`src/rtl/flash_if_pkg.sv`:
```
// Shared definitions for the pipelined Wishbone flash read port: FSM encoding,
// request-entry layout helpers and timer sizing.
package flash_if_pkg;

    typedef enum logic [1:0] {
        IDLE    = 2'd0,
        READ    = 2'd1,
        RESPOND = 2'd2
    } state_t;

    localparam int WE_WIDTH = 1;

    // A request entry is packed as {we, sel, adr} with adr in the low bits.
    function automatic int entry_width(input int addr_width, input int sel_width);
        return addr_width + sel_width + WE_WIDTH;
    endfunction

    function automatic int sel_offset(input int addr_width);
        return addr_width;
    endfunction

    function automatic int we_offset(input int addr_width, input int sel_width);
        return addr_width + sel_width;
    endfunction

    function automatic int timer_width(input int timeout_cycles);
        return (timeout_cycles > 0) ? $clog2(timeout_cycles + 1) : 1;
    endfunction

endpackage

```
`src/rtl/flash_req_fifo.sv`:
```
// Synchronous request FIFO with a flush input; full is registered so it can
// drive the Wishbone stall line directly.
module flash_req_fifo
    import flash_if_pkg::*;
#(
    parameter int WIDTH = 29,
    parameter int DEPTH = 4
) (
    input  logic             clk,
    input  logic             reset,
    input  logic             flush,
    input  logic             push,
    input  logic [WIDTH-1:0] push_data,
    input  logic             pop,
    output logic [WIDTH-1:0] pop_data,
    output logic             empty,
    output logic             full
);

    localparam int PTR_W = $clog2(DEPTH);
    localparam int CNT_W = PTR_W + 1;

    logic [WIDTH-1:0] mem [DEPTH];
    logic [PTR_W-1:0] rd_ptr;
    logic [PTR_W-1:0] wr_ptr;
    logic [CNT_W-1:0] count;
    logic [CNT_W-1:0] count_next;
    logic             full_q;
    logic             do_push;
    logic             do_pop;

    assign do_push = push && !full_q;
    assign do_pop  = pop && (count != '0);

    always_comb begin
        count_next = count;
        case ({do_push, do_pop})
            2'b10:   count_next = count + 1'b1;
            2'b01:   count_next = count - 1'b1;
            default: count_next = count;
        endcase
    end

    always_ff @(posedge clk) begin
        if (reset || flush) begin
            rd_ptr <= '0;
            wr_ptr <= '0;
            count  <= '0;
            full_q <= 1'b0;
        end else begin
            if (do_push) begin
                wr_ptr <= wr_ptr + 1'b1;
            end
            if (do_pop) begin
                rd_ptr <= rd_ptr + 1'b1;
            end
            count  <= count_next;
            full_q <= (count_next == CNT_W'(DEPTH));
        end
    end

    always_ff @(posedge clk) begin
        if (do_push) begin
            mem[wr_ptr] <= push_data;
        end
    end

    assign pop_data = mem[rd_ptr];
    assign empty    = (count == '0);
    assign full     = full_q;

endmodule

```
`src/rtl/wb_flash_pipelined_read_port.sv`:
```
// Pipelined Wishbone slave in front of the flash cache: queued reads, in-order acks,
// busy timeout and cyc-drop abort. Optional macro: WB_FLASH_WRITE_ERROR_EN.
module wb_flash_pipelined_read_port
    import flash_if_pkg::*;
#(
    parameter  int ADDR_WIDTH     = 24,
    parameter  int DATA_WIDTH     = 32,
    parameter  int REQ_DEPTH      = 4,
    parameter  int TIMEOUT_CYCLES = 1023,
    localparam int SEL_WIDTH      = DATA_WIDTH / 8
) (
    input  logic                  wb_clk_i,
    input  logic                  wb_rst_i,
    input  logic                  wb_cyc_i,
    input  logic                  wb_stb_i,
    input  logic                  wb_we_i,
    input  logic [SEL_WIDTH-1:0]  wb_sel_i,
    input  logic [DATA_WIDTH-1:0] wb_data_i,
    input  logic [ADDR_WIDTH-1:0] wb_adr_i,
    output logic                  wb_ack_o,
    output logic                  wb_stall_o,
    output logic                  wb_error_o,
    output logic [DATA_WIDTH-1:0] wb_data_o,
    output logic                  flashCache_readEnable,
    output logic [ADDR_WIDTH-1:0] flashCache_address,
    output logic [SEL_WIDTH-1:0]  flashCache_byteSelect,
    input  logic [DATA_WIDTH-1:0] flashCache_dataRead,
    input  logic                  flashCache_busy
);

    localparam int ENTRY_W     = entry_width(ADDR_WIDTH, SEL_WIDTH);
    localparam int SEL_OFFSET  = sel_offset(ADDR_WIDTH);
    localparam int WE_OFFSET   = we_offset(ADDR_WIDTH, SEL_WIDTH);
    localparam int TIMER_WIDTH = timer_width(TIMEOUT_CYCLES);
    localparam bit TIMEOUT_EN  = (TIMEOUT_CYCLES != 0);
    localparam logic [TIMER_WIDTH-1:0] TIMER_LAST =
        TIMEOUT_EN ? TIMER_WIDTH'(TIMEOUT_CYCLES - 1) : '0;
    localparam logic [TIMER_WIDTH-1:0] TIMER_MAX = '1;

    state_t                 state;
    state_t                 state_next;
    logic [ENTRY_W-1:0]     push_entry;
    logic [ENTRY_W-1:0]     head;
    logic                   fifo_empty;
    logic                   fifo_full;
    logic                   accept;
    logic                   pop;
    logic                   head_we;
    logic [ADDR_WIDTH-1:0]  cur_adr;
    logic [SEL_WIDTH-1:0]   cur_sel;
    logic [TIMER_WIDTH-1:0] timer;
    logic                   timeout_hit;
    logic                   ack_next;
    logic                   err_next;
    logic [DATA_WIDTH-1:0]  data_next;
    logic                   ack_q;
    logic                   err_q;
    logic [DATA_WIDTH-1:0]  data_q;
    logic                   unused_write_data;

    // Flash is read-only, so write data never goes anywhere.
    assign unused_write_data = ^wb_data_i;

    assign accept     = wb_cyc_i && wb_stb_i && !fifo_full;
    assign push_entry = {wb_we_i, wb_sel_i, wb_adr_i};
    assign head_we    = head[WE_OFFSET];

    flash_req_fifo #(
        .WIDTH (ENTRY_W),
        .DEPTH (REQ_DEPTH)
    ) u_req_fifo (
        .clk       (wb_clk_i),
        .reset     (wb_rst_i),
        .flush     (!wb_cyc_i),
        .push      (accept),
        .push_data (push_entry),
        .pop       (pop),
        .pop_data  (head),
        .empty     (fifo_empty),
        .full      (fifo_full)
    );

    assign timeout_hit = TIMEOUT_EN && (timer == TIMER_LAST);

    always_comb begin
        state_next = state;
        pop        = 1'b0;
        ack_next   = 1'b0;
        err_next   = 1'b0;
        data_next  = '0;
        case (state)
            IDLE: begin
                if (!fifo_empty) begin
                    pop = 1'b1;
                    if (head_we) begin
                        state_next = RESPOND;
`ifdef WB_FLASH_WRITE_ERROR_EN
                        err_next   = 1'b1;
`else
                        ack_next   = 1'b1;
`endif
                    end else begin
                        state_next = READ;
                    end
                end
            end
            READ: begin
                if (!flashCache_busy) begin
                    state_next = RESPOND;
                    ack_next   = 1'b1;
                    data_next  = flashCache_dataRead;
                end else if (timeout_hit) begin
                    state_next = RESPOND;
                    err_next   = 1'b1;
                end
            end
            RESPOND: state_next = IDLE;
            default: state_next = IDLE;
        endcase
        // Dropping cyc abandons everything, including a response about to be issued.
        if (!wb_cyc_i) begin
            state_next = IDLE;
            pop        = 1'b0;
            ack_next   = 1'b0;
            err_next   = 1'b0;
            data_next  = '0;
        end
    end

    always_ff @(posedge wb_clk_i) begin
        if (wb_rst_i) begin
            state   <= IDLE;
            ack_q   <= 1'b0;
            err_q   <= 1'b0;
            data_q  <= '0;
            cur_adr <= '0;
            cur_sel <= '0;
            timer   <= '0;
        end else begin
            state  <= state_next;
            ack_q  <= ack_next;
            err_q  <= err_next;
            data_q <= data_next;
            if (pop) begin
                cur_adr <= head[ADDR_WIDTH-1:0];
                cur_sel <= head[SEL_OFFSET +: SEL_WIDTH];
            end
            if (state == READ && state_next == READ) begin
                timer <= (timer == TIMER_MAX) ? timer : timer + 1'b1;
            end else begin
                timer <= '0;
            end
        end
    end

    assign wb_ack_o              = ack_q;
    assign wb_error_o            = err_q;
    assign wb_data_o             = data_q;
    assign wb_stall_o            = fifo_full;
    assign flashCache_readEnable = (state == READ);
    assign flashCache_address    = (state == READ) ? cur_adr : '0;
    assign flashCache_byteSelect = (state == READ) ? cur_sel : '0;

endmodule
```
`config.mk`:
```
export PLATFORM = asap7
export DESIGN_NAME = wb_flash_pipelined_read_port
export DESIGN_NICKNAME = d
export VERILOG_FILES = /design/src/rtl/flash_if_pkg.sv /design/src/rtl/flash_req_fifo.sv /design/src/rtl/wb_flash_pipelined_read_port.sv
export SDC_FILE = /design/constraint.sdc
export NUM_CORES = 1
export LEC_CHECK = 0
export ABC_AREA = 1
export BUFFER_PORTS_ARGS = -buffer_cell BUFx2_ASAP7_75t_R
export CORE_MARGIN = 1
export CORE_UTILIZATION = 58
export CORNER = BC
export DETAILED_ROUTE_END_ITERATION = 10
export MAX_ROUTING_LAYER = M5
export PLACE_DENSITY_LB_ADDON = 0.2
export SETUP_SLACK_MARGIN = 2.0
export SLEW_MARGIN = 25
export SYNTH_ARGS = -nofsm -noshare
export SYNTH_HDL_FRONTEND = slang
export SYNTH_SLANG_ARGS = --single-unit
```
`constraint.sdc`:
```
# times in ps, capacitances in fF
create_clock -name wb_clk_i -period 390 [get_ports wb_clk_i]
set_input_delay 19.5 -clock wb_clk_i [delete_from_list [all_inputs] [get_ports wb_clk_i]]
set_output_delay 19.5 -clock wb_clk_i [all_outputs]
set_load 3 [all_outputs]
```
`asap7_excerpts/config.mk`:
```
# Some lines of asap7/config.mk
# The design's config.mk overrides what is set with ?=.
export DONT_USE_CELLS          = *x1p*_ASAP7* *xp*_ASAP7*
export DONT_USE_CELLS          += SDF* ICG*
export PLACE_DENSITY ?= 0.60
export MIN_ROUTING_LAYER       ?= M2
export MIN_CLK_ROUTING_LAYER   ?= M4
export MAX_ROUTING_LAYER       ?= M7
```
`asap7_excerpts/tech.lef`:
```
# Some lines of asap7/lef/asap7_tech_1x_201209.lef
LAYER M1
  TYPE ROUTING ;
  DIRECTION VERTICAL ;
  PITCH 0.036 ;
  WIDTH 0.018 ;
END M1
LAYER M2
  TYPE ROUTING ;
  DIRECTION HORIZONTAL ;
  WIDTH 0.018 ;
  PITCH 0.045 0.036 ;
END M2
LAYER M3
  TYPE ROUTING ;
  DIRECTION VERTICAL ;
  PITCH 0.036 ;
  WIDTH 0.018 ;
END M3
LAYER M4
  TYPE ROUTING ;
  DIRECTION HORIZONTAL ;
  PITCH 0.048 ;
  WIDTH 0.024 ;
END M4
LAYER M5
  TYPE ROUTING ;
  DIRECTION VERTICAL ;
  PITCH 0.048 ;
  WIDTH 0.024 ;
END M5
LAYER M6
  TYPE ROUTING ;
  DIRECTION HORIZONTAL ;
  PITCH 0.064 ;
  WIDTH 0.032 ;
END M6
LAYER M7
  TYPE ROUTING ;
  DIRECTION VERTICAL ;
  PITCH 0.064 ;
  WIDTH 0.032 ;
  TYPE ROUTING ;
  DIRECTION VERTICAL ;
END M7
# Some lines of asap7/lef/asap7sc7p5t_28_R_1x_220121a.lef
SITE asap7sc7p5t
  CLASS CORE ;
  SIZE 0.054 BY 0.270 ;
END asap7sc7p5t
```
`asap7_excerpts/setRC.tcl`:
```
# Some lines of asap7/setRC.tcl
# Resistance in kohm and capacitance in fF, per um of wire. Final timing uses extracted values instead.
set_layer_rc -layer M2 -resistance 4.62311E-02 -capacitance 1.84542E-01
set_layer_rc -layer M3 -resistance 3.63251E-02 -capacitance 1.53955E-01
set_layer_rc -layer M4 -resistance 2.03083E-02 -capacitance 1.89434E-01
set_layer_rc -layer M5 -resistance 1.93005E-02 -capacitance 1.71593E-01
set_layer_rc -layer M6 -resistance 1.18619E-02 -capacitance 1.76146E-01
set_layer_rc -layer M7 -resistance 1.25311E-02 -capacitance 1.47030E-01
set_wire_rc -signal -resistance 3.23151E-02 -capacitance 1.73323E-01
set_wire_rc -clock -resistance 5.13971E-02 -capacitance 1.44549E-01
```
`asap7_excerpts/cells.lib`:
```
/* An excerpt, not the whole library; the values are those that the flow read. Cells: for some kinds
   of gate, the type with the most total area after synthesis of run 1. It also covers part of the
   worst setup path after synthesis of run 1. Some of that path's arcs have their delay table, with
   only the index points near the path's slews and loads. Of an arc's conditions, only those that
   set its delay on the path are kept. All files have the units and conditions of the first.
   Everything else is left out. */
/* asap7/lib/NLDM/asap7sc7p5t_INVBUF_RVT_FF_nldm_220122.lib.gz */
library (asap7sc7p5t_INVBUF_RVT_FF_nldm_211120) {
  delay_model : table_lookup;
  capacitive_load_unit (1,ff);
  leakage_power_unit : "1pW";
  time_unit : "1ps";
  voltage_unit : "1V";
  input_threshold_pct_fall : 50;
  input_threshold_pct_rise : 50;
  nom_temperature : 0;
  nom_voltage : 0.77;
  output_threshold_pct_fall : 50;
  output_threshold_pct_rise : 50;
  slew_lower_threshold_pct_fall : 10;
  slew_lower_threshold_pct_rise : 10;
  slew_upper_threshold_pct_fall : 90;
  slew_upper_threshold_pct_rise : 90;
  operating_conditions (PVT_0P77V_0C) {
    process : 1;
    temperature : 0;
    voltage : 0.77;
  }
  lu_table_template (delay_template_7x7_x1) {
    variable_1 : input_net_transition;
    variable_2 : total_output_net_capacitance;
  }
  cell (BUFx3_ASAP7_75t_R) {
    area : 0.08748;
    pin (Y) {
      direction : output;
      function : "A";
      timing () {
        related_pin : "A";
        timing_sense : positive_unate;
        timing_type : combinational;
        cell_fall (delay_template_7x7_x1) {
          index_1 ("10, 20");
          index_2 ("5.76, 11.52, 23.04");
          values ( \
            "18.1104, 22.91, 31.9999", \
            "21.196, 26.0084, 35.091" \
          );
        }
      }
    }
    pin (A) {
      direction : input;
      capacitance : 0.693513;
    }
  }
  cell (INVx1_ASAP7_75t_R) {
    area : 0.04374;
    leakage_power () {
      value : 32.6162;
    }
    pin (Y) {
      direction : output;
      function : "!A";
      timing () {
        related_pin : "A";
        timing_sense : negative_unate;
        timing_type : combinational;
        cell_fall (delay_template_7x7_x1) {
          index_1 ("5, 10, 20, 40");
          index_2 ("0.72, 1.44, 2.88, 5.76");
          values ( \
            "4.69356, 6.37879, 9.72935, 16.3992", \
            "5.91043, 7.93671, 11.3697, 17.9746", \
            "7.4414, 10.1602, 14.3589, 21.2492", \
            "9.35102, 13.0167, 18.6943, 27.2499" \
          );
        }
      }
    }
    pin (A) {
      direction : input;
      capacitance : 0.683716;
    }
  }
}
/* asap7/lib/NLDM/asap7sc7p5t_OA_RVT_FF_nldm_211120.lib.gz */
library (asap7sc7p5t_OA_RVT_FF_nldm_211120) {
  lu_table_template (delay_template_7x7_x1) {
    variable_1 : input_net_transition;
    variable_2 : total_output_net_capacitance;
  }
  cell (OA21x2_ASAP7_75t_R) {
    area : 0.10206;
    leakage_power () {
      value : 118.393;
    }
    pin (Y) {
      direction : output;
      function : "(A1 * B) + (A2 * B)";
      timing () {
        related_pin : "B";
        timing_sense : positive_unate;
        timing_type : combinational;
        when : "(A1 * !A2)";
        cell_rise (delay_template_7x7_x1) {
          index_1 ("10, 20, 40");
          index_2 ("1.44, 2.88");
          values ( \
            "17.1387, 19.688", \
            "18.9316, 21.4773", \
            "21.713, 24.3251" \
          );
        }
      }
    }
    pin (A1) {
      direction : input;
      capacitance : 0.618357;
    }
    pin (A2) {
      direction : input;
      capacitance : 0.64849;
    }
    pin (B) {
      direction : input;
      capacitance : 0.636321;
    }
  }
}
/* asap7/lib/NLDM/asap7sc7p5t_SIMPLE_RVT_FF_nldm_211120.lib.gz */
library (asap7sc7p5t_SIMPLE_RVT_FF_nldm_250407) {
  lu_table_template (delay_template_7x7) {
    variable_1 : input_net_transition;
    variable_2 : total_output_net_capacitance;
  }
  cell (NAND2x1_ASAP7_75t_R) {
    area : 0.08748;
    cell_leakage_power : 73.0228;
    leakage_power () {
      value : 73.0228;
    }
    pin (Y) {
      direction : output;
      function : "(!A) + (!B)";
      timing () {
        related_pin : "A";
        timing_sense : negative_unate;
        timing_type : combinational;
        cell_rise (delay_template_7x7) {
          index_1 ("20, 40, 80");
          index_2 ("1.44, 2.88");
          values ( \
            "14.6909, 18.764", \
            "19.5726, 24.8797", \
            "26.6672, 33.6571" \
          );
        }
      }
    }
    pin (A) {
      direction : input;
      capacitance : 1.07898;
    }
    pin (B) {
      direction : input;
      capacitance : 1.08055;
    }
  }
  cell (NOR2x1_ASAP7_75t_R) {
    area : 0.08748;
    cell_leakage_power : 45.8729;
    leakage_power () {
      value : 45.8729;
    }
    pin (Y) {
      direction : output;
      function : "(!A * !B)";
    }
    pin (A) {
      direction : input;
      capacitance : 1.08944;
    }
    pin (B) {
      direction : input;
      capacitance : 1.10419;
    }
  }
}
/* asap7/lib/NLDM/asap7sc7p5t_SEQ_RVT_FF_nldm_220123.lib */
library (asap7sc7p5t_SEQ_RVT_FF_nldm_220123) {
  cell (DFFHQNx1_ASAP7_75t_R) {
    area : 0.2916;
    leakage_power () {
      value : 150.698;
    }
    pin (QN) {
      direction : output;
      function : "IQN";
    }
    pin (CLK) {
      direction : input;
      capacitance : 0.52201;
    }
    pin (D) {
      direction : input;
      capacitance : 0.62135;
    }
    ff (IQN,IQNN) {
      clocked_on : "CLK";
      next_state : "!D";
    }
  }
}
```
; ---- Word-level counts from Yosys, hierarchy flattened
; Memories as Yosys holds them, arrays and structs flattened. A register that Yosys moved wholly into a read port is not among the register bits.
; Cells that the tools add are included.
[totals]
regBits = 82
ramBits = 116
in_bits = 98
output_inout_bits = 64
wordCells = 64
memories = 1
[op_classes]
add_sub_neg = 5
n_eq_ne = 7
n_mux = 21
bitwise = 4
reduce_logical = 15
[memory_table]
columns = name, depth, width, rd, rd_clocked_by_memory_dff, write_ports, line_no
row1 = u_req_fifo.mem, 4, 29, 1, 1, 1, flash_req_fifo.sv:23  ; logic [WIDTH-1:0] mem [DEPTH];
[ops]
columns = operator, count
row1 = $mux 24, 1
row2 = $eq 10x10->1 const B, 2
row3 = $mux 2, 7
row4 = $add 10x1->10 const B, 1
row5 = $mux 1, 9
row6 = $reduce_or 4->1, 2
row7 = $eq 2x1->1 const B, 3
row8 = $pmux 3 s2, 1
row9 = $logic_and 1x1->1, 5
row10 = $add 2x1->2 const B, 2
row11 = $mux 4, 1
row12 = $not 1->1, 4
row13 = $pmux 2 s2, 1
row14 = $reduce_or 2->1, 2
row15 = $add 3x1->3 const B, 1
row16 = $eq 3x3->1 const B, 1
row17 = $logic_not 3->1, 1
row18 = $reduce_bool 3->1, 1
row19 = $sub 3x1->3 const B, 1
row20 = $eq 2x2->1 const B, 1
row21 = $logic_not 1->1, 2
row22 = $logic_not 2->1, 1
row23 = $pmux 1 s2, 1
row24 = $logic_or 1x1->1, 1

; ---- Depth between registers and ports, before layout
; Gate-level depths: netlist of run 1.
[logic_depth]
word_depth = 9
mapped_depth = 9

; ---- Cells and area by module
; From an unflattened synthesis of run 1, not the netlist that was laid out.
[unflattened]
cells_unflattened = 927
hier_area_um2 = 123.799
[modules_own_cells]
columns = mod, n_inst, cells_per_inst, area_each_um2, seq_area_each_um2
row1 = flash_req_fifo, 1, 605, 80.773, 36.742
row2 = wb_flash_pipelined_read_port, 1, 322, 43.026, 21.578

; ---- Worst setup path before layout of run 1
; Ideal clock, no wire load.
[synth_path]
path_type = register -> register
startpoint = register u_req_fifo.count[0]
endpoint = register with a tool-made name
setup_time_ps = 15.2
arrival_time_ps = 176.6
path_slack_ps = 198.1
path_stages_with_launch = 10
n_path_buf = 1
synth_period_minus_slack_ps = 191.9
path_cell_list = DFFHQNx1 -> NAND2x1 -> INVx1 -> AOI21x1 -> NAND2x2 -> BUFx3 -> NOR2x1 -> INVx1 -> AOI21x1 -> OA21x2
[synth_rtl]
columns = element, line_no
row1 = from (decl), flash_req_fifo.sv:26  ; logic [CNT_W-1:0] count;
row2 = from (signal assigned), flash_req_fifo.sv:57  ; count <= count_next;

; ---- Final worst setup path of run 1
[layout_path]
startpoint = register u_req_fifo.wr_ptr[1]
endpoint = memory u_req_fifo.mem[1][26]
[layout_rtl]
columns = element, line_no
row1 = from (decl), flash_req_fifo.sv:25  ; logic [PTR_W-1:0] wr_ptr;
row2 = from (signal assigned), flash_req_fifo.sv:52  ; wr_ptr <= wr_ptr + 1'b1;
row3 = to (decl), flash_req_fifo.sv:23
; Straight into the memory's write port.

; ---- The excerpt's cells in the synthesized netlist of run 1
[synth_cell_usage]
columns = cell, count, area_um2
row1 = DFFHQNx1, 200, 58.320
row2 = NAND2x1, 209, 18.283
row3 = OA21x2, 127, 12.962
row4 = NOR2x1, 46, 4.024
row5 = INVx1, 87, 3.805
row6 = BUFx3, 12, 1.050
row7 = types not in the excerpt (25), 253, 24.655
row8 = total, 934, 123.099

; ---- Slew, load and delay along the worst setup path after synthesis of run 1
; Ideal clock, no wire load.
[synth_launch]
path_type = register -> register
launch_clk_at_ps = 0.0
[synth_arcs]
columns = cell, pins, edges, in_slew_ps, load_cap_fF, arc_delay_ps
row1 = DFFHQNx1, CLK to QN, rise to fall, 0.0, 4.61, 45.4
row2 = NAND2x1, A to Y, fall to rise, 32.8, 1.76, 18.9
row3 = INVx1, A to Y, rise to fall, 21.4, 1.09, 9.0
row4 = AOI21x1, A2 to Y, fall to rise, 10.7, 3.83, 16.9
row5 = NAND2x2, B to Y, rise to fall, 28.4, 4.58, 13.7
row6 = BUFx3, A to Y, fall to fall, 18.1, 10.05, 24.2
row7 = NOR2x1, B to Y, fall to rise, 19.7, 0.68, 8.9
row8 = INVx1, A to Y, rise to fall, 11.6, 3.04, 12.2
row9 = AOI21x1, A2 to Y, fall to rise, 17.2, 0.64, 9.8
row10 = OA21x2, B to Y, rise to rise, 14.3, 1.24, 17.6
[synth_capture]
arrival_time_ps = 176.6
t_required_ps = 374.8
path_slack_ps = 198.1

==> results of run 1 <==
-- area by class of cell --
cell class	count	area [um^2]	area share, %
Clock buffer	21	4.91	3.16
Clock inverter	10	1.97	1.27
Inverter	91	4.11	2.64
Multi-Input combinational cell	583	56.2	36.1
Sequential cell	200	58.3	37.5
Tap cell	106	3.09	1.99
Timing Repair Buffer	365	27.0	17.3
-- worst max-delay path: stages, from the launching register on --
cell and delay, ps:
DFFHQNx1 69, INVx1 23, OR4x2 107, NAND2x1 29, OA21x2 19, BUFx2 14
-- flip-flops by register name, indices dropped and copies added, names as in the netlist, 2 cells and up, named ones only --
signal             count
cur_sel                4
u_req_fifo.wr_ptr      2
wb_data_o             32
u_req_fifo.rd_ptr      2
timer                 10
u_req_fifo.mem       116
state                  2
cur_adr               24
u_req_fifo.count       3
-- power breakdown --
group          switching (mW)  leakage, nW  internal [mW]
Sequential             0.0410         29.7          0.867
Clock                   0.316         5.72          0.384
Combinational          0.0980         66.3          0.162
-- metal layers --
metal | share of wire (%) | global-route usage [%] | wire length (um) | vias to the layer above
M4 | 6.9 | 2.14 | 172 | 142
M7 | 0 | - | 0 | -
M1 | - | - | - | 3683
M5 | 4.0 | 3.57 | 99 | 0
M3 | 52 | 23.6 | 1280 | 497
M2 | 37 | 24.3 | 928 | 4742
M6 | 0 | - | 0 | 0
-- kinds of logic after synthesis --
logic type | after synthesis | share of synthesized area [%]
AND/OR/NAND/NOR | 345 | 25.1
XOR/XNOR | 6 | 0.782
flip-flops | 200 | 47.4
AO/OA/AOI/OAI | 232 | 19.7
buffers and inverters | 151 | 7.02
-- per-stage QoR --
stage / instances / hold slack (ps) / area (um^2) / setup WS [ps] / power [mW]
after floorplan: 934 / 21.7 / 123 / 198 / 1.11
final: 1376 / -0.399 / 156 / 103 / 1.87
after global routing: 1376 / 0.135 / 156 / 96.2 / 1.91
after CTS: 1372 / 0.0985 / 155 / 112 / 1.87
after global placement: 1121 / 33.2 / 132 / 125 / 1.14
after detailed placement: 1121 / 33.3 / 132 / 123 / 1.14
-- worst min path at each step --
stage                     slack (ps)  cells after the start                     from                     to
after floorplan                   22                      1   flashCache_dataRead[0]           wb_data_o[0]
after global placement            33                      2  flashCache_dataRead[13]          wb_data_o[13]
after detailed placement          33                      2  flashCache_dataRead[25]          wb_data_o[25]
after CTS                        0.1                      4              wb_sel_i[1]  u_req_fifo.mem[1][25]
after global routing             0.1                      5  flashCache_dataRead[26]          wb_data_o[26]
final                           -0.4                      5  flashCache_dataRead[11]          wb_data_o[11]
-- cell usage in the layout (no fill, tap or decap), types with 4 or more instances in the layout --
| master | Yosys | layout |
|---|---|---|
| AND3x1 | 36 | 36 |
| OAI21x1 | 7 | 7 |
| AOI21x1 | 6 | 6 |
| AND2x2 | 36 | 36 |
| NOR2x1 | 46 | 46 |
| INVx5 | 0 | 4 |
| BUFx3 | 12 | 9 |
| DFFHQNx1 | 200 | 200 |
| OA21x2 | 127 | 127 |
| AO32x1 | 28 | 28 |
| NAND2x2 | 3 | 4 |
| NAND2x1 | 209 | 208 |
| BUFx10 | 0 | 16 |
| AO21x1 | 35 | 35 |
| XOR2x2 | 5 | 5 |
| INVx1 | 87 | 86 |
| BUFx2 | 48 | 353 |
| OA211x2 | 28 | 28 |
==> impl_metrics.py, run 1 <==
metrics = {
    "run_status": {
        "status": "finished, violations left",
        "violations": "hold timing",
    },
    "final_layout": {
        "final_util_pct": 74.8,
        "fillCellCount": 979,
        "antennaDiodeCount": 0,
        "num-nets-final": 1356,
        "area_growth_pct": 26.4,
        "drive_gt1_share_pct": 48.0,
    },
    "power": {
        "power-per-cell-area_nw_per_um2": 12000,
        "max-vdd-ir-drop_uv": 4970,
        "power.leakage_nw": 102,
    },
    "critical_path": {
        "crit_end": "u_req_fifo.mem[1][26]",
        "required_ps": 445,
        "critPathKind": "flop to flop",
        "startpoint": "u_req_fifo.wr_ptr[1]",
        "regToRegStartpoint": "u_req_fifo.wr_ptr[1]",
        "startpoint_type": "flop",
        "reg2reg_depth": 5,
        "rrSetupSlack_ps": 103,
        "cp-end-kind": "flop",
        "cp_max_fo": 58,
        "r2r-end": "u_req_fifo.mem[1][26]",
        "cp.arrival_ps": 341,
    },
    "clock_tree": {
        "numClockSinks": 200,
        "cts_tree": "done",
        "clkLatencyLatePin_ps": 67,
        "ctsHtreeMaxLevel": 4,
        "cts_buffers": 17,
        "clkTransAtPathRegs_ps": 20,
        "root_buffer": "BUFx4",
        "hold_buffers": 220,
        "cts.path.max_buffers": 2,
        "ctsResizeCount": 0,
        "post-cts-setup-buffers": 0,
    },
    "floorplanning": {
        "die_h_um": 16.6,
        "dieArea_um2": 274,
        "rows": 53,
        "die_w_um": 16.6,
        "core_um2": 208,
        "pin_count": 162,
        "floorplan.initialDensity_pct": 59.2,
    },
    "synthesis": {
        "seq_area_frac_synth_pct": 47.4,
        "ys_async_sr_fraction_pct": 0,
        "synthTopCellsByCount": "NAND2x1 (209), DFFHQNx1 (200), OA21x2 (127)",
        "yosysUniqueCellTypes": 31,
        "synthFlopType": "DFFHQNx1",
        "syn_inst": 934,
        "syn_area_per_cell_um2": 0.132,
        "yosysMostFrequentCell": "NAND2x1",
        "synth_nets": 1032,
        "synth_area_leader_cell": "DFFHQNx1",
        "synth_area_um2": 123,
        "synth_top_area_share_pct": 47.4,
        "yosysWarnings": 1,
        "yosys_register_bits": 200,
        "synthTopCellsByArea": "DFFHQNx1 (47%), NAND2x1 (15%), OA21x2 (11%)",
    },
    "sta": {
        "finClkSkew_ps": 5.91,
        "worst_pin_slew_ps": 211,
        "max_freq_mhz": 3490,
        "setup_tns_ps": 0,
        "rsz0062_at_grt": "false",
        "min_period_over_period_pct": 73.5,
        "relSlewSlack_pct": 34.0,
        "finalSetupViolations": 0,
        "drv_slew": 0,
        "fin_crit_ps": 287,
        "hold_ws_ps": -0.399,
        "finalHoldViolations": 1,
    },
    "detailed_routing": {
        "vias": 9064,
        "dr.first_iter.drc_count": 176,
        "dr.pass1.iters": 4,
        "finalWirelength_um": 2480,
        "routed_via_density": 6.59,
        "drc": 0,
        "routedWlPerCell_um": 1.80,
        "ant_nets": 0,
    },
    "place": {
        "gp_congestion": 0.573,
        "place_hpwl_um": 1330,
        "port_buffers": 129,
    },
    "global_routing": {
        "grtUsageTotal_pct": 14.4,
        "grt_max_degree": 59,
        "grt_pass1_wl_um": 4030,
        "grt_pass1_vias": 8616,
        "grt_remaining_overflow": 0,
    },
    "job": {
        "cap_violations": 0,
    },
    "hold_path": {
        "hold_path.class": "input pin to flop",
    },
}
No activity file was read; power rests on OpenSTA's default activity.
==> inputs of run 2 (changes only) <==
- CORE_UTILIZATION: 58 -> 51
- clock period: 390 -> 230 ps (I/O delays scaled with it)
==> impl_metrics.py, run 2 (same netlist as run 1, synthesis figures left out) <==
metrics = {
    "global_routing": {
        "grt_pass1_wl_um": 4050,
        "grt_max_degree": 43,
        "grtUsageTotal_pct": 13.2,
        "grt_pass1_vias": 8824,
        "grt_remaining_overflow": 0,
    },
    "detailed_routing": {
        "drc": 0,
        "dr.first_iter.drc_count": 131,
        "routedWlPerCell_um": 1.83,
        "m4RoutedLength_um": 187,
        "dr.pass1.iters": 4,
        "finalWirelength_um": 2650,
        "ant_nets": 0,
        "vias": 9265,
        "m2Wirelength_um": 983,
        "wl_m3_um": 1370,
        "routed_via_density": 6.41,
    },
    "critical_path": {
        "crit_path_top_delay_cell": "DFFHQNx1",
        "slowest_delay_ps": 38,
        "path_buf_inv": 4,
        "regToRegStartpoint": "u_req_fifo.full",
        "required_ps": 219,
        "cp.arrival_ps": 210,
        "cp-end-kind": "primary output",
        "startpoint_type": "flop",
        "cp_top_family": "buffers and inverters",
        "startpoint": "state[1]",
        "critPathKind": "flop to primary output",
        "cp_cell_sequence": "INVx1 -> NOR2x1 -> INVx1 -> BUFx4 -> NOR2x1 -> BUFx2",
        "cp_max_fo": 14,
    },
    "power": {
        "p_int_mw": 2.40,
        "power.leakage_nw": 107,
        "power_frac_comb_pct": 14.6,
        "power_switching_share_pct": 24.6,
        "seq_power_share_pct": 48.4,
        "max-vdd-ir-drop_uv": 9830,
        "power-per-cell-area_nw_per_um2": 19800,
        "p_switching_mw": 0.783,
        "clkPwrFrac_pct": 36.9,
    },
    "sta": {
        "finalSetupViolations": 0,
        "relSlewSlack_pct": 54.3,
        "rsz0062_at_grt": "true",
        "min_period_over_period_pct": 96.2,
        "finClkSkew_ps": 4.38,
        "max_freq_mhz": 4520,
        "finalHoldViolations": 0,
        "fin_crit_ps": 221,
        "setup_tns_ps": 0,
        "worst_pin_slew_ps": 146,
        "drv_slew": 0,
    },
    "final_layout": {
        "drive_gt1_share_pct": 50.4,
        "final_common_cell": "BUFx2",
        "regMostFlops": "u_req_fifo.mem",
        "fin_area_um2": 161,
        "final_cell_mix": "BUFx2 (396), NAND2x1 (208), DFFHQNx1 (200)",
        "num-nets-final": 1417,
        "largest_reg_flops": 116,
        "area_growth_pct": 30.4,
        "antennaDiodeCount": 0,
    },
    "place": {
        "gp_congestion": 0.573,
        "place_hpwl_um": 1440,
        "placedInstanceArea_um2": 134,
        "port_buffers": 129,
    },
    "floorplanning": {
        "die_h_um": 17.5,
        "floorplan.initialDensity_pct": 51.6,
        "dieArea_um2": 308,
        "pin_count": 162,
        "die_w_um": 17.5,
        "rows": 57,
        "core_um2": 239,
    },
    "clock_tree": {
        "clkTransAtPathRegs_ps": 14,
        "ctsHtreeMaxLevel": 4,
        "root_buffer": "BUFx4",
        "cts_buffers": 17,
        "numClockSinks": 200,
        "cts.path.max_buffers": 2,
        "cts_tree": "done",
        "clkLatencyLatePin_ps": 64,
    },
    "job": {
        "cap_violations": 0,
    },
    "hold_path": {
        "hp-start": "wb_adr_i[22]",
        "hold_path.class": "input pin to flop",
    },
    "run_status": {
        "status": "finished, final reports clean",
    },
}
==> run 2: cell types whose count changed in the layout (fill, tap and decap cells not counted) <==
| cell | previous run | this run |
|---|---|---|
| INVx5 | 4 | 2 |
| INVx6 | 1 | 4 |
| CKINVDCx6p67 | 3 | 2 |
| BUFx3 | 9 | 22 |
| BUFx6f | 3 | 6 |
| BUFx12 | 1 | 2 |
| BUFx2 | 353 | 396 |
| BUFx4f | 0 | 1 |
| BUFx4 | 1 | 2 |
| BUFx10 | 16 | 17 |
| BUFx24 | 3 | 2 |
==> run 2: metrics by stage <==
| step | total power [mW] | std cells | hold slack (ps) | utilization, % | setup slack, ps |
|---|---|---|---|---|---|
| global placement | 1.94 | 1144 | 25.2 | 56.2 | 26.2 |
| detailed placement | 1.94 | 1144 | 25.4 | 56.2 | 25.4 |
| floorplan | 1.88 | 934 | 13.7 | - | 38.1 |
| finish | 3.18 | 1446 | 2.20 | 67.3 | 8.83 |
| CTS | 3.17 | 1414 | -7.88 | 66.3 | 4.51 |
| global route | 3.24 | 1446 | 0.0982 | 67.3 | 0.393 |
==> run 2: power groups by stage <==
stage,clock (mW),combinational (mW),sequential [mW]
after floorplan,0,0.299,1.58
after global placement,0,0.351,1.58
after detailed placement,0,0.354,1.58
after CTS,1.18,0.450,1.54
after global routing,1.21,0.486,1.54
final,1.17,0.465,1.54
==> run 2: cell type report <==
type,count,area (um^2)
Fill cell,1205,78.0
Sequential cell,200,58.3
Multi-Input combinational cell,583,56.2
Timing Repair Buffer,426,32.0
Clock buffer,22,4.83
Inverter,91,4.11
Tap cell,114,3.32
Clock inverter,10,1.76
==> run 2: routing by layer <==
layer | GRT usage [%] | part of all wire, %
M2 | 22.2 | 37
M3 | 21.9 | 52
M4 | 2.22 | 7.1
M5 | 2.79 | 4.2
M6 | - | 0
M7 | - | 0
==> run 2: what timing repair did <==
action,in CTS,in global routing
pin swaps,0,0
setup buffers,2,0
hold buffers,236,31
gates resized for setup,1,1
hold endpoints to repair,164,34
cloned,0,1
setup endpoints to repair,1,14
==> run 2: worst register-to-register path: cells and delay by family (launching register included) <==
family / cells / stage delay, ps
flops: 1 / 42
simple gates: 3 / 77
compound gates: 1 / 18
buf+inv: 3 / 62
==> run 2: final timing paths <==
| path | endpoint | slack, ps | depth (start not counted) |
|---|---|---|---|
| worst max-delay path | flashCache_address[3] | 9 | 6 |
| worst max register to register | u_req_fifo.mem[1][17] | 23 | 7 |
| worst min register to register | flop | 45 | 1 |
| worst min-delay path | u_req_fifo.mem[3][22] | 2 | 5 |
